### config.mk
export PLATFORM = ihp-sg13g2
export DESIGN_NAME = tail_light
export DESIGN_NICKNAME = d
export VERILOG_FILES = /design/src/rtl/tail_light_pkg.sv /design/src/rtl/tail_light_tick.sv /design/src/rtl/tail_light.sv
export SDC_FILE = /design/constraint.sdc
export NUM_CORES = 1
export LEC_CHECK = 0
export BUFFER_PORTS_ARGS = -buffer_cell sg13g2_buf_2
export CAP_MARGIN = 20
export CORE_AREA = 25 25 88 91
export CTS_CLUSTER_DIAMETER = 60
export DETAILED_ROUTE_END_ITERATION = 10
export DIE_AREA = 0 0 113 116
export MAX_ROUTING_LAYER = Metal4
export PLACE_DENSITY_LB_ADDON = 0.25
export SLEW_MARGIN = 20
export SYNTH_ARGS = -nofsm -noshare
export SYNTH_HDL_FRONTEND = slang
export SYNTH_SLANG_ARGS = --single-unit
### constraint.sdc
create_clock -name clk -period 1.5 [get_ports clk]
set_input_delay 0.225 -clock clk [delete_from_list [all_inputs] [get_ports clk]]
set_output_delay 0.225 -clock clk [all_outputs]
set_load 0.03 [all_outputs]
### src/rtl/tail_light_pkg.sv
// tail_light_pkg
//   Shared types and constants for the tail-light controller.
//   - state_t       : 3-bit FSM state encoding (all eight codes used)
//   - LAMP_*        : three-lamp bar patterns, bit0 = innermost lamp
//   - left_lamps()  : state -> left bar pattern
//   - right_lamps() : state -> right bar pattern
package tail_light_pkg;

  typedef enum logic [2:0] {
    IDLE = 3'd0,
    L1   = 3'd1,
    L2   = 3'd2,
    L3   = 3'd3,
    R1   = 3'd4,
    R2   = 3'd5,
    R3   = 3'd6,
    LR3  = 3'd7
  } state_t;

  localparam logic [2:0] LAMP_OFF = 3'b000;
  localparam logic [2:0] LAMP_1   = 3'b001;
  localparam logic [2:0] LAMP_2   = 3'b011;
  localparam logic [2:0] LAMP_3   = 3'b111;

  function automatic logic [2:0] left_lamps(input state_t s);
    case (s)
      L1:      return LAMP_1;
      L2:      return LAMP_2;
      L3, LR3: return LAMP_3;
      default: return LAMP_OFF;
    endcase
  endfunction

  function automatic logic [2:0] right_lamps(input state_t s);
    case (s)
      R1:      return LAMP_1;
      R2:      return LAMP_2;
      R3, LR3: return LAMP_3;
      default: return LAMP_OFF;
    endcase
  endfunction

endpackage

### src/rtl/tail_light_tick.sv
// tail_light_tick
//   Step prescaler: asserts tick for one cycle every TICK_DIV clocks.
//   Ports:
//     clk  : system clock, rising edge
//     rst  : synchronous active-low reset (counter cleared to 0)
//     tick : high while the counter is at its terminal count (0)
//   Parameter TICK_DIV: clocks per step, 1..65535 (1 = tick every cycle).
module tail_light_tick #(
  parameter int unsigned TICK_DIV = 1
) (
  input  logic clk,
  input  logic rst,
  output logic tick
);

  localparam logic [15:0] RELOAD = 16'(TICK_DIV - 1);

  logic [15:0] count;

  // Down-counter: reset to 0 so the very first edge after reset is a tick.
  always_ff @(posedge clk) begin
    if (!rst) begin
      count <= '0;
    end else if (count == '0) begin
      count <= RELOAD;
    end else begin
      count <= count - 16'd1;
    end
  end

  assign tick = (count == '0);

endmodule

### src/rtl/tail_light.sv
// tail_light
//   Sequential tail-light controller: left sweep, right sweep, or hazard
//   blink across two three-lamp bars. Moore FSM stepped by a prescaled tick;
//   lamp outputs are registered from the next-state decode so they change
//   on the same edge as the state register and never glitch.
//   Ports:
//     clk             : system clock, rising edge
//     rst             : synchronous active-low reset
//     l, r, HAZARD    : left / right / hazard requests
//     dbg_state       : current state code (only with TAIL_LIGHT_STATE_OUT_EN)
//     LEFT_INDICATOR  : left lamps, bit0 = LA (inner) .. bit2 = LC (outer)
//     RIGHT_INDICATOR : right lamps, bit0 = RA (inner) .. bit2 = RC (outer)
//   Optional macro: TAIL_LIGHT_STATE_OUT_EN adds the dbg_state output.
//
//   state | meaning
//   IDLE  | all lamps off
//   L1    | left 001
//   L2    | left 011
//   L3    | left 111
//   R1    | right 001
//   R2    | right 011
//   R3    | right 111
//   LR3   | hazard, both bars 111
module tail_light
  import tail_light_pkg::*;
#(
  parameter int unsigned TICK_DIV = 1
) (
  input  logic       clk,
  input  logic       rst,
  input  logic       l,
  input  logic       r,
  input  logic       HAZARD,
`ifdef TAIL_LIGHT_STATE_OUT_EN
  output logic [2:0] dbg_state,
`endif
  output logic [2:0] LEFT_INDICATOR,
  output logic [2:0] RIGHT_INDICATOR
);

  state_t state;
  state_t next_state;
  logic   tick;
  logic   haz;
  logic   left;
  logic   right;

  tail_light_tick #(
    .TICK_DIV(TICK_DIV)
  ) u_tick (
    .clk (clk),
    .rst (rst),
    .tick(tick)
  );

  // l & r together is treated as a hazard request.
  assign haz   = HAZARD | (l & r);
  assign left  = l & ~r & ~HAZARD;
  assign right = r & ~l & ~HAZARD;

  always_comb begin
    next_state = state;
    if (tick) begin
      if (haz) begin
        next_state = (state == LR3) ? IDLE : LR3;
      end else if (left) begin
        case (state)
          L1:      next_state = L2;
          L2:      next_state = L3;
          L3:      next_state = IDLE;
          default: next_state = L1;
        endcase
      end else if (right) begin
        case (state)
          R1:      next_state = R2;
          R2:      next_state = R3;
          R3:      next_state = IDLE;
          default: next_state = R1;
        endcase
      end else begin
        next_state = IDLE;
      end
    end
  end

  always_ff @(posedge clk) begin
    if (!rst) begin
      state           <= IDLE;
      LEFT_INDICATOR  <= LAMP_OFF;
      RIGHT_INDICATOR <= LAMP_OFF;
    end else begin
      state           <= next_state;
      LEFT_INDICATOR  <= left_lamps(next_state);
      RIGHT_INDICATOR <= right_lamps(next_state);
    end
  end

`ifdef TAIL_LIGHT_STATE_OUT_EN
  assign dbg_state = state;
`endif

endmodule

Word-level counts from Yosys, hierarchy flattened
Index checks and enable logic that the tools add are counted.
{ "classes": {"n_addsub": 1, "n_eq_ne": 14, "muxes": 9, "n_bitwise": 10, "n_reduce_logical": 4} }
{ "op_table": {"columns": ["cell", "count"], "rows": [
  ["one-hot mux 3 bit (3 select lines)", 3],
  ["equality test 3 bit (second input constant)", 8],
  ["logical NOT 16 bit", 1],
  ["subtractor 16 x 1 -> 16 bit (second input constant)", 1],
  ["two-way mux 3 bit", 5],
  ["equality test 3 x 2 -> 1 bit (second input constant)", 4],
  ["equality test 3 x 1 -> 1 bit (second input constant)", 2],
  ["one-hot mux 2 bit (3 select lines)", 1],
  ["OR reduction 2 bit", 3],
  ["AND 1 bit", 5],
  ["NOT 1 bit", 4],
  ["bitwise OR 1 bit", 1]
]} }
{ "word_totals": {"reg_bits": 25, "inputBits": 5, "out_inout_bits": 6, "word_cells": 42} }

Depth between registers and ports, before layout
Gate-level depths: netlist of run 1.
{ "logic_depth": {"depth_word": 10, "depth_mapped": 8, "mapped_depth_nobuf": 6} }

By module
From an unflattened synthesis of run 1, not the netlist that was laid out.
{ "hier_totals": {"cells_unflattened": 126, "hier_area_um2": 2173.7} }
{ "by_module_without_submodules": {"columns": ["mod", "n_inst", "cells_per_inst", "area_each_um2"], "rows": [
  ["tail_light_tick", 1, 74, 1326.3],
  ["tail_light", 1, 52, 847.3]
]} }

Least setup slack after synthesis of run 1
No wires, ideal clock.
{ "synth_timing": {"path_kind": "register to register", "from": "register u_tick.count[0]", "to": "register RIGHT_INDICATOR[2]", "setup_ns": 0.116, "arrival_ns": 1.176, "t_required_ns": 1.384, "setup_slack_ns": 0.208, "path_stages_with_launch": 9, "n_path_buf": 2, "cell_sequence": "dfrbpq_1 or4_1 buf_4 or3_1 or2_1 buf_4 mux2_1 and2_1 and2_1"} }
{ "synth_between": {"elab_chain_cells": 5, "elab_cells_between_ends": 8, "cone_classes": "eq/ne: 4; mux: 2; reduce/logical: 2"} }
{ "synth_lines": {"columns": ["element", "line", "rtl"], "rows": [
  ["from (decl)", "tail_light_tick.sv:18", "logic [15:0] count;"],
  ["from (signal assigned)", "tail_light_tick.sv:27", "count <= count - 16'd1;"],
  ["logical NOT 16 bit *", "tail_light_tick.sv:31", "assign tick = (count == '0);"],
  ["two-way mux 3 bit *", "tail_light.sv:63", "if (tick) begin"],
  ["equality test 3 bit", "tail_light_pkg.sv:35", "case (s)"],
  ["OR reduction 2 bit", "tail_light_pkg.sv:35", null],
  ["one-hot mux 3 bit (3 select lines) *", "tail_light_pkg.sv:35", null],
  ["to (signal assigned)", "tail_light.sv:94", "RIGHT_INDICATOR <= right_lamps(next_state);"],
  ["to (decl)", "tail_light.sv:38", "output logic [2:0] RIGHT_INDICATOR"]
]} }
Mark *: on every way between the ends. The rest lies on a longest branch, timed or not.
A chain may end at the register's enable or synchronous reset.

Worst setup path in the final report of run 1
{ "layout_timing": {"from": "register u_tick.count[0]", "to": "register LEFT_INDICATOR[0]"} }
{ "layout_between": {"elab_chain_cells": 5, "elab_cells_between_ends": 8, "cone_classes": "eq/ne: 4; mux: 2; reduce/logical: 2"} }
{ "layout_lines": {"columns": ["element", "line", "rtl"], "rows": [
  ["logical NOT 16 bit *", "tail_light_tick.sv:31", null],
  ["two-way mux 3 bit *", "tail_light.sv:63", null],
  ["equality test 3 bit / equality test 3 x 2 -> 1 bit (equally long branches)", "tail_light_pkg.sv:26", "case (s)"],
  ["OR reduction 2 bit", "tail_light_pkg.sv:26", null],
  ["one-hot mux 3 bit (3 select lines) *", "tail_light_pkg.sv:26", null],
  ["to (signal assigned)", "tail_light.sv:93", "LEFT_INDICATOR <= left_lamps(next_state);"],
  ["to (decl)", "tail_light.sv:37", "output logic [2:0] LEFT_INDICATOR,"]
]} }
Marks and branches as above.

==> impl_metrics.tcl, run 1 <==
set metrics [dict create \
    tns_ns 0 \
    slew_headroom_pct 92.2 \
    synth_area_sq_um 2160 \
    cts_buffers 5 \
    ys_warn_count 1 \
    dieHeight_microns 116 \
    r2r_start "u_tick.count[0]$_SDFF_PP0_" \
    clk_latency_ns 0.19 \
    crit_end "LEFT_INDICATOR[0]$_SDFF_PN0_" \
    antenna_found_initial 0 \
    wirelength_mm 2.74 \
    crit_type "register to register" \
    dieArea_sq_um 13100 \
    r2r-end "LEFT_INDICATOR[0]$_SDFF_PN0_" \
    initial_core_util_pct 53.8 \
    drc 0 \
    finalHoldViolCount 0 \
    rsz0062_at_grt "false" \
    row_count 17 \
    post_drt_via_cell_ratio 5.28 \
    clkPwrFrac_pct 17.3 \
    maxClockFrequency_ghz 0.735 \
    overflow 0 \
    ios 11 \
    outcome "completed" \
    h-tree-depth 2 \
    crit_required_ns 1.56 \
    synth_compound_area_share_pct 10.9 \
    synth-xor-area-share_pct 6.06 \
    cts_tree "done" \
    synth_top_area_share_pct 56.8 \
    die_x_microns 113 \
    yosys.area_share.simple_pct 20.4 \
    finalCriticalPeriod_ns 1.36 \
    fin_skew_ns 0.00991 \
    antenna_cells 0 \
    pre_cts_ws_ns 0.159 \
    grt_pass1_vias 823 \
    setup-violations-final 0 \
    finalCritPeriodShare_pct 90.8 \
    syn_avg_cell_area_sq_um 18.1 \
    wl_per_cell_microns 17.1 \
    p_leak_nw 107 \
    start_kind "register" \
    internal_power_mw 1.02 \
    area_growth_pct 14.2 \
    final_nets 164 \
    utilization_pct 61.4 \
    synth_comb_area_leader "simple AND/OR/NAND/NOR gates" \
    maxCapViolCount 0 \
    clock_path_buffers 2 \
    fin_ws_ns 0.139 \
    synth_cells 119 \
    yosysUniqueCellTypes 28 \
    switching_share_pct 15.9 \
    initialDrtViolationCount 66 \
    fp.coreArea_sq_um 4010 \
    synth_area_leaders "dfrbpq_1, nor2_1, xnor2_1" \
    clockRootBuffer "buf_2" \
    pwr-share-seq_pct 76.2 \
    yosys.area.top_type "dfrbpq_1" \
    gp_congestion 0.604 \
    whs_path_depth 3 \
    tightestPinTransition_ns 0.194 \
    drv_fanout 0 \
    irDropWorstVdd_uv 3230 \
    hpwl_mm 2.22 \
    vias 844 \
    power.switching_mw 0.193 \
    port-buffer-count 10 \
    clk_pin_slew_ns 0.08 \
    pwr-share-comb_pct 6.5 \
    tap_cells 0 \
    grtUsageTotal_pct 4.40 \
    drive_gt1_share_pct 11.9 \
    cts.sinks 25 \
    ff2ff_path_depth 6 \
    cp_max_fo 6 \
    grt_pass1_wl_mm 4.68 \
    drtAntennaViolNets 0 \
    p_per_area_nw_per_um2 492 \
    grt_max_degree 9 \
    timing.hold.ws_ns 0.227 \
    arrival_ns 1.42 \
    end_kind "register" \
    critPathLaunch "u_tick.count[0]$_SDFF_PP0_" \
    synth.area.mux_share_pct 1.68 \
    ys_seq_elements 25 \
    hold_path.class "primary input to register" \
    r2r_setup_slack_ns 0.14 \
    yosysSeqAreaShare_pct 56.8 \
    report.final.slew_viol_count 0 \
    drtPass1Iterations 4 \
]
-- power groups by stage --
stage	sequential [mW]	combinational, mW	clock [mW]
final	0.924	0.0791	0.210
after global routing	0.923	0.0882	0.245
after CTS	0.924	0.0792	0.217
after detailed placement	0.943	0.0790	0
after global placement	0.942	0.0769	0
after floorplan	0.956	0.0379	0
-- layer usage --
metal	vias to the layer above	wire length [microns]	GRT usage [%]
Metal1	471	-	-
Metal5	-	0	-
Metal3	19	1110	4.68
Metal4	0	84	0
Metal2	354	1550	8.44
-- sequential cells by signal, summed over array words and instances (netlist names) --
name             cells
state                3
RIGHT_INDICATOR      3
u_tick.count        16
LEFT_INDICATOR       3
-- cell families after synthesis --
logic type	count (synthesis)
flops	25
buf+inv	11
mux	2
compound gates	23
simple gates	48
other cells	1
xor+xnor	9
-- area by class of cell --
cell class | count | area [sq um]
tie cells | 25 | 181
inverters | 8 | 43.5
flip-flops and latches | 25 | 1220
clock inverters | 3 | 16.3
multi-input cells | 82 | 846
fillers | 213 | 1550
clock buffers | 5 | 45.4
repair buffers | 12 | 107
-- critical path: stages (launching register included) --
cell and delay [ns]:
dfrbpq_1 0.23, or4_1 0.23, or3_1 0.20, or2_2 0.19, mux2_1 0.15, nand2b_2 0.13, o21ai_1 0.09
-- stage by stage --
| step | power, mW | cells | area (sq um) |
|---|---|---|---|
| after global routing | 1.26 | 160 | 2460 |
| after detailed placement | 1.02 | 152 | 2400 |
| final | 1.21 | 160 | 2460 |
| after CTS | 1.22 | 160 | 2460 |
| after floorplan | 0.994 | 143 | 2330 |
| after global placement | 1.02 | 152 | 2400 |
-- cell usage in the layout (no fill, tap or decap), drive strengths merged --
master  synthesis  routed
a21o            4       4
a22oi           1       1
nor4            1       1
and2            5       5
buf             3      17
and3            1       1
nand2           5       5
nand3           1       1
inv             8      11
dfrbpq         25      25
or4             2       2
or3             3       3
nor2b           5       5
nand2b          4       4
nor2           15      15
nor3            2       2
mux2            2       2
xor2            3       3
or2             3       3
xnor2           6       6
nand4           1       1
tiehi           1      25
a221oi          2       2
a21oi           8       8
o21ai           8       8
-- worst min path at each step --
stage                                           start                          end
after global placement    u_tick.count[15]$_SDFF_PP0_  u_tick.count[15]$_SDFF_PP0_
after global routing                              rst  u_tick.count[15]$_SDFF_PP0_
after CTS                                         rst  u_tick.count[15]$_SDFF_PP0_
final                                             rst  u_tick.count[15]$_SDFF_PP0_
after detailed placement  u_tick.count[15]$_SDFF_PP0_  u_tick.count[15]$_SDFF_PP0_
after floorplan           u_tick.count[15]$_SDFF_PP0_  u_tick.count[15]$_SDFF_PP0_
-- Yosys cell counts (all sizes together) --
| master | count |
|---|---|
| nor2 | 15 |
| nor4 | 1 |
| mux2 | 2 |
| xnor2 | 6 |
| nor2b | 5 |
| a21oi | 8 |
| a221oi | 2 |
| a22oi | 1 |
| nor3 | 2 |
| or4 | 2 |
| dfrbpq | 25 |
| or3 | 3 |
| buf | 3 |
| nand4 | 1 |
| inv | 8 |
| nand2b | 4 |
| nand2 | 5 |
| or2 | 3 |
| a21o | 4 |
| and3 | 1 |
| nand3 | 1 |
| xor2 | 3 |
| o21ai | 8 |
| and2 | 5 |
| tiehi | 1 |
-- what timing repair did --
action | in CTS | in global routing
endpoints found under the setup margin | 0 | 2
hold buffers | 0 | 0
resized for setup | 0 | 1
setup buffers | 0 | 0
No activity file was read; power rests on OpenSTA's default activity.
==> run 2: changes to the inputs <==
--- a/config.mk
+++ b/config.mk
@@ -5,6 +5,7 @@
 export SDC_FILE = /design/constraint.sdc
 export NUM_CORES = 1
 export LEC_CHECK = 0
+export ABC_AREA = 1
 export BUFFER_PORTS_ARGS = -buffer_cell sg13g2_buf_2
 export CAP_MARGIN = 20
 export CORE_AREA = 25 25 88 91
==> impl_metrics.tcl, run 2 <==
set metrics [dict create \
    drv_fanout 0 \
    antenna_cells 0 \
    syn_avg_cell_area_sq_um 15.5 \
    maxCapViolCount 0 \
    yosysSeqAreaShare_pct 58.4 \
    grt_max_degree 9 \
    fp.coreArea_sq_um 4010 \
    tap_cells 0 \
    h-tree-depth 2 \
    yosysMostFrequentCell "inv_1" \
    total_power_mw 2.16 \
    synth_cells 135 \
    cts_tree "done" \
    ff2ff_path_depth 14 \
    ys.flop_type "dfrbpq_1" \
    drive_gt1_share_pct 20.6 \
    clk_latency_ns 0.21 \
    fin_ws_ns -0.123 \
    slew_headroom_pct 92.2 \
    final.fill_count 189 \
    dieArea_sq_um 13100 \
    clockRootBuffer "buf_2" \
    cts.sinks 25 \
    gp_congestion 0.603 \
    post_drt_via_cell_ratio 4.85 \
    synth_top_area_share_pct 58.4 \
    synth_area_leaders "dfrbpq_1, nand2_1, inv_1" \
    rsz0062_at_grt "true" \
    hpwl_mm 2.50 \
    synth_common_cells "inv_1, dfrbpq_1, nand2_1" \
    cp_max_fo 3 \
    row_count 17 \
    wl_per_cell_microns 16.6 \
    grt_pass1_vias 1052 \
    timing.hold.ws_ns 0.216 \
    dieHeight_microns 116 \
    yosys.area.top_type "dfrbpq_1" \
    regMostFlops "u_tick.count" \
    maxClockFrequency_ghz 0.616 \
    finalCriticalPeriod_ns 1.62 \
    irDropWorstVdd_uv 7690 \
    outcome "finished with violations" \
    crit_required_ns 1.60 \
    p_leak_nw 91.5 \
    final_nets 213 \
    cts_buffers 5 \
    route.metal3.wl_mm 1.39 \
    drc 0 \
    initial_core_util_pct 52.3 \
    setup-violations-final 22 \
    drtPass1Iterations 4 \
    finalHoldViolCount 0 \
    clock_path_buffers 2 \
    fin_skew_ns 0.00488 \
    multiInputGateArea_sq_um 780 \
    start_kind "register" \
    grt_pass1_wl_mm 5.93 \
    metal2_length_mm 2.03 \
    fin_cells 209 \
    ys_warn_count 1 \
    ios 11 \
    port-buffer-count 10 \
    grtUsageTotal_pct 5.65 \
    p_per_area_nw_per_um2 777 \
    report.final.slew_viol_count 0 \
    wl_metal4_microns 57 \
    end_kind "register" \
    pre_cts_ws_ns -0.169 \
    placed_area_sq_um 2500 \
    initialDrtViolationCount 59 \
    largest_reg_flops 16 \
    yosysUniqueCellTypes 17 \
    synth_area_sq_um 2100 \
    wirelength_mm 3.47 \
    vias 1013 \
    drtAntennaViolNets 0 \
    crit_type "register to register" \
    hold_path.class "primary input to register" \
    dp.cells 187 \
    ys_seq_elements 25 \
    register_area_sq_um 1230 \
    overflow 0 \
    area_growth_pct 32.3 \
    die_x_microns 113 \
    antenna_found_initial 0 \
    finalCritPeriodShare_pct 108 \
    whs_path_depth 3 \
    violations "setup timing" \
    arrival_ns 1.73 \
    postLayoutCellArea_sq_um 2770 \
    tightestPinTransition_ns 0.195 \
    clk_pin_slew_ns 0.07 \
    final_cell_mix "inv_1, buf_1, tiehi" \
]
[run 2: logic make-up after synthesis]
kind of cell / count (synthesis) / share of synthesized area, %
flops: 25 / 58.4
xor+xnor: 2 / 1.39
compound gates: 22 / 9.70
buf+inv: 29 / 7.71
simple gates: 56 / 22.4
other cells: 1 / 0.346
[run 2: layer usage]
layer | vias up | global-route usage (%) | share of wire, %
Metal5 | - | - | 0
Metal4 | 0 | 0 | 1.6
Metal3 | 22 | 5.96 | 40
Metal2 | 424 | 10.9 | 58
Metal1 | 567 | - | -
[run 2: worst max-delay path, cell delays in order (launching register included)]
cell	delay, ns
dfrbpq_2	0.21
nor2_2	0.06
nand4_1	0.13
nor3_2	0.10
nand3_1	0.14
nor3_2	0.10
nand3_1	0.12
nor2_2	0.08
nand3_1	0.12
buf_1	0.10
buf_1	0.07
nand2_1	0.03
o21ai_1	0.10
nand2_2	0.08
a21oi_1	0.07
[run 2: layout make-up]
| class | instances | share of cell area [%] |
|---|---|---|
| Clock buffer | 5 | 1.64 |
| Multi-Input combinational cell | 80 | 28.1 |
| Sequential cell | 25 | 44.2 |
| Inverter | 28 | 5.63 |
| Clock inverter | 3 | 0.589 |
| Tie cell | 25 | 6.54 |
| Timing Repair Buffer | 43 | 13.2 |
[run 2: power breakdown]
| group | internal [mW] | switching (mW) | total, mW |
|---|---|---|---|
| Combinational | 0.331 | 0.417 | 0.748 |
| Clock | 0.0730 | 0.142 | 0.215 |
| Sequential | 1.13 | 0.0642 | 1.19 |
[run 2: worst paths after layout]
| check | startpoint | endpoint | slack [ns] |
|---|---|---|---|
| worst max-delay path | u_tick.count[0]$_SDFF_PP0_ | RIGHT_INDICATOR[1]$_SDFF_PN0_ | -0.12 |
| worst min-delay path | rst | state[1]$_SDFF_PN0_ | 0.22 |
| worst max register to register | u_tick.count[0]$_SDFF_PP0_ | RIGHT_INDICATOR[1]$_SDFF_PN0_ | -0.12 |
| worst min register to register | u_tick.count[7]$_SDFF_PP0_ | u_tick.count[7]$_SDFF_PP0_ | 0.32 |
[run 2: metrics by stage]
step | util (%) | setup TNS, ns
global route | 69.1 | -5.42
CTS | 69.1 | -0.505
finish | 69.1 | -1.29
detailed placement | 62.3 | -0.976
floorplan | - | -4.08
global placement | 62.3 | -0.320
[run 2: what timing repair did]
action | CTS | global route
setup endpoints to repair | 18 | 25
setup buffers | 18 | 0
pin swaps | 8 | 4
hold buffers | 0 | 0
gates resized for setup | 21 | 3
endpoints found under the hold margin | 0 | 0
==> run 3: changes to the inputs <==
--- a/config.mk
+++ b/config.mk
@@ -13,7 +13,7 @@
 export DETAILED_ROUTE_END_ITERATION = 10
 export DIE_AREA = 0 0 113 116
 export MAX_ROUTING_LAYER = Metal4
-export PLACE_DENSITY_LB_ADDON = 0.25
+export PLACE_DENSITY = 0.86
 export SLEW_MARGIN = 20
 export SYNTH_ARGS = -nofsm -noshare
 export SYNTH_HDL_FRONTEND = slang
==> impl_metrics.tcl, run 3 (synthesis gave the netlist of run 2 again) <==
set metrics [dict create \
    outcome "finished with violations" \
    violations "setup timing" \
    hold_path.class "primary input to register" \
    fin_cells 202 \
    min_to "state[0]$_SDFF_PN0_" \
    finalHoldViolCount 0 \
    r2r_start "u_tick.count[0]$_SDFF_PP0_" \
    largest_reg_flops 16 \
    p_per_area_nw_per_um2 779 \
    grt_pass1_vias 981 \
    wirelength_mm 3.40 \
    area_growth_pct 27.1 \
    overflow 0 \
    tap_cells 0 \
    report.final.slew_viol_count 0 \
    grtUsageTotal_pct 5.45 \
    ios 11 \
    maxClockFrequency_ghz 0.617 \
    dieHeight_microns 116 \
    fin_ws_ns -0.120 \
    antenna_cells 0 \
    fin_skew_ns 0.00585 \
    rsz0062_at_grt "true" \
    cp_max_fo 3 \
    clk_latency_ns 0.20 \
    drv_fanout 0 \
    layout_commonest_cell "inv_1" \
    tightestPinTransition_ns 0.201 \
    wl_per_cell_microns 16.8 \
    irDropWorstVdd_uv 6870 \
    slew_headroom_pct 92.0 \
    antenna_found_initial 0 \
    post_drt_via_cell_ratio 4.81 \
    ff2ff_path_depth 13 \
    dieArea_sq_um 13100 \
    fp.coreArea_sq_um 4010 \
    h-tree-depth 2 \
    wl_metal4_microns 100 \
    drc 0 \
    hold_buffers 0 \
    p_leak_nw 95.4 \
    drtPass1Iterations 4 \
    drive_gt1_share_pct 18.8 \
    maxCapViolCount 0 \
    route.metal3.wl_mm 1.04 \
    cts.sinks 25 \
    final_nets 206 \
    start_kind "register" \
    grt_max_degree 8 \
    cpMaxStageDelayCell "dfrbpq_2" \
    cts_buffers 5 \
    cts_tree "done" \
    vias 972 \
    tns_ns -1.08 \
    clk_pin_slew_ns 0.07 \
    hpwl_mm 2.48 \
    crit_type "register to register" \
    drtAntennaViolNets 0 \
    finalCritPeriodShare_pct 108 \
    r2r-end "RIGHT_INDICATOR[2]$_SDFF_PN0_" \
    dp.cells 185 \
    port-buffer-count 10 \
    grt_pass1_wl_mm 5.77 \
    min_from "rst" \
    die_x_microns 113 \
    slowest_delay_ns 0.20 \
    regMostFlops "u_tick.count" \
    timing.hold.ws_ns 0.217 \
    setup-violations-final 23 \
    final_cell_mix "inv_1, tiehi, dfrbpq_1" \
    clock_path_buffers 2 \
    row_count 17 \
    metal2_length_mm 2.25 \
    pre_cts_ws_ns -0.143 \
    clockRootBuffer "buf_2" \
    crit_required_ns 1.59 \
    finalCriticalPeriod_ns 1.62 \
    initialDrtViolationCount 81 \
    cp_cell_sequence "nor2_2 > nand4_1 > nor3_2 > nand3_1 > nor3_2 > nand3_1 > buf_1 > nor3_2 > nand3_1 > nand2_2 > buf_1 > nand2_2 > nor2b_2" \
    arrival_ns 1.71 \
    initial_core_util_pct 52.3 \
    gp_congestion 0.559 \
    whs_path_depth 3 \
    end_kind "register" \
    r2r_setup_slack_ns -0.12 \
]
[run 3: cell count changes in the layout (fill, tap and decap cells not counted), moves of 2 or more]
cell and delta:
a21oi_1 +7, a21oi_2 -7, buf_1 -7, buf_2 +2, buf_8 -2
[run 3: critical path, delay by kind of cell, from the launching register on]
kind	cells	cell delay, ns
simple gates	11	1.09
flops	1	0.20
buf+inv	2	0.20
[run 3: final cells by class]
cell class,instances,area [sq um]
Fill cell,204,1350
Sequential cell,25,1230
Multi-Input combinational cell,80,753
Timing Repair Buffer,36,287
Tie cell,25,181
Inverter,28,154
Clock buffer,5,45.4
Clock inverter,3,16.3
[run 3: worst max path at each step]
stage                               start                             to  slack [ns]  cells past startpoint
2_1_floorplan  u_tick.count[0]$_SDFF_PP0_  RIGHT_INDICATOR[1]$_SDFF_PN0_       -0.23                     11
3_3_place_gp   u_tick.count[2]$_SDFF_PP0_  RIGHT_INDICATOR[1]$_SDFF_PN0_       -0.04                     11
3_5_place_dp   u_tick.count[0]$_SDFF_PP0_  RIGHT_INDICATOR[1]$_SDFF_PN0_       -0.14                     11
4_1_cts        u_tick.count[0]$_SDFF_PP0_  RIGHT_INDICATOR[2]$_SDFF_PN0_       -0.11                     11
5_1_grt        u_tick.count[0]$_SDFF_PP0_  RIGHT_INDICATOR[2]$_SDFF_PN0_       -0.31                     11
6_report       u_tick.count[0]$_SDFF_PP0_  RIGHT_INDICATOR[2]$_SDFF_PN0_       -0.12                     13
[run 3: timing repair]
item,4_1_cts,5_1_grt
gates resized for setup,9,5
pin swaps,3,2
setup buffers,7,2
endpoints found under the setup margin,23,24
[run 3: metal layers]
metal	global-route usage (%)	part of all wire (%)	vias up
Metal5	-	0	-
Metal4	0	2.9	0
Metal3	4.70	31	23
Metal2	11.8	66	399
Metal1	-	-	550
[run 3: power breakdown]
| part | switching, mW | total, mW | internal [mW] |
|---|---|---|---|
| Sequential | 0.0647 | 1.19 | 1.13 |
| Combinational | 0.392 | 0.673 | 0.281 |
| Clock | 0.137 | 0.210 | 0.0731 |
[run 3: through the flow]
stage	power, mW	utilization (%)	cell area, sq um
2_1_floorplan	1.57	-	2280
3_3_place_gp	1.74	62.0	2490
3_5_place_dp	1.77	62.0	2490
4_1_cts	2.03	65.7	2630
5_1_grt	2.20	66.4	2660
6_report	2.07	66.4	2660
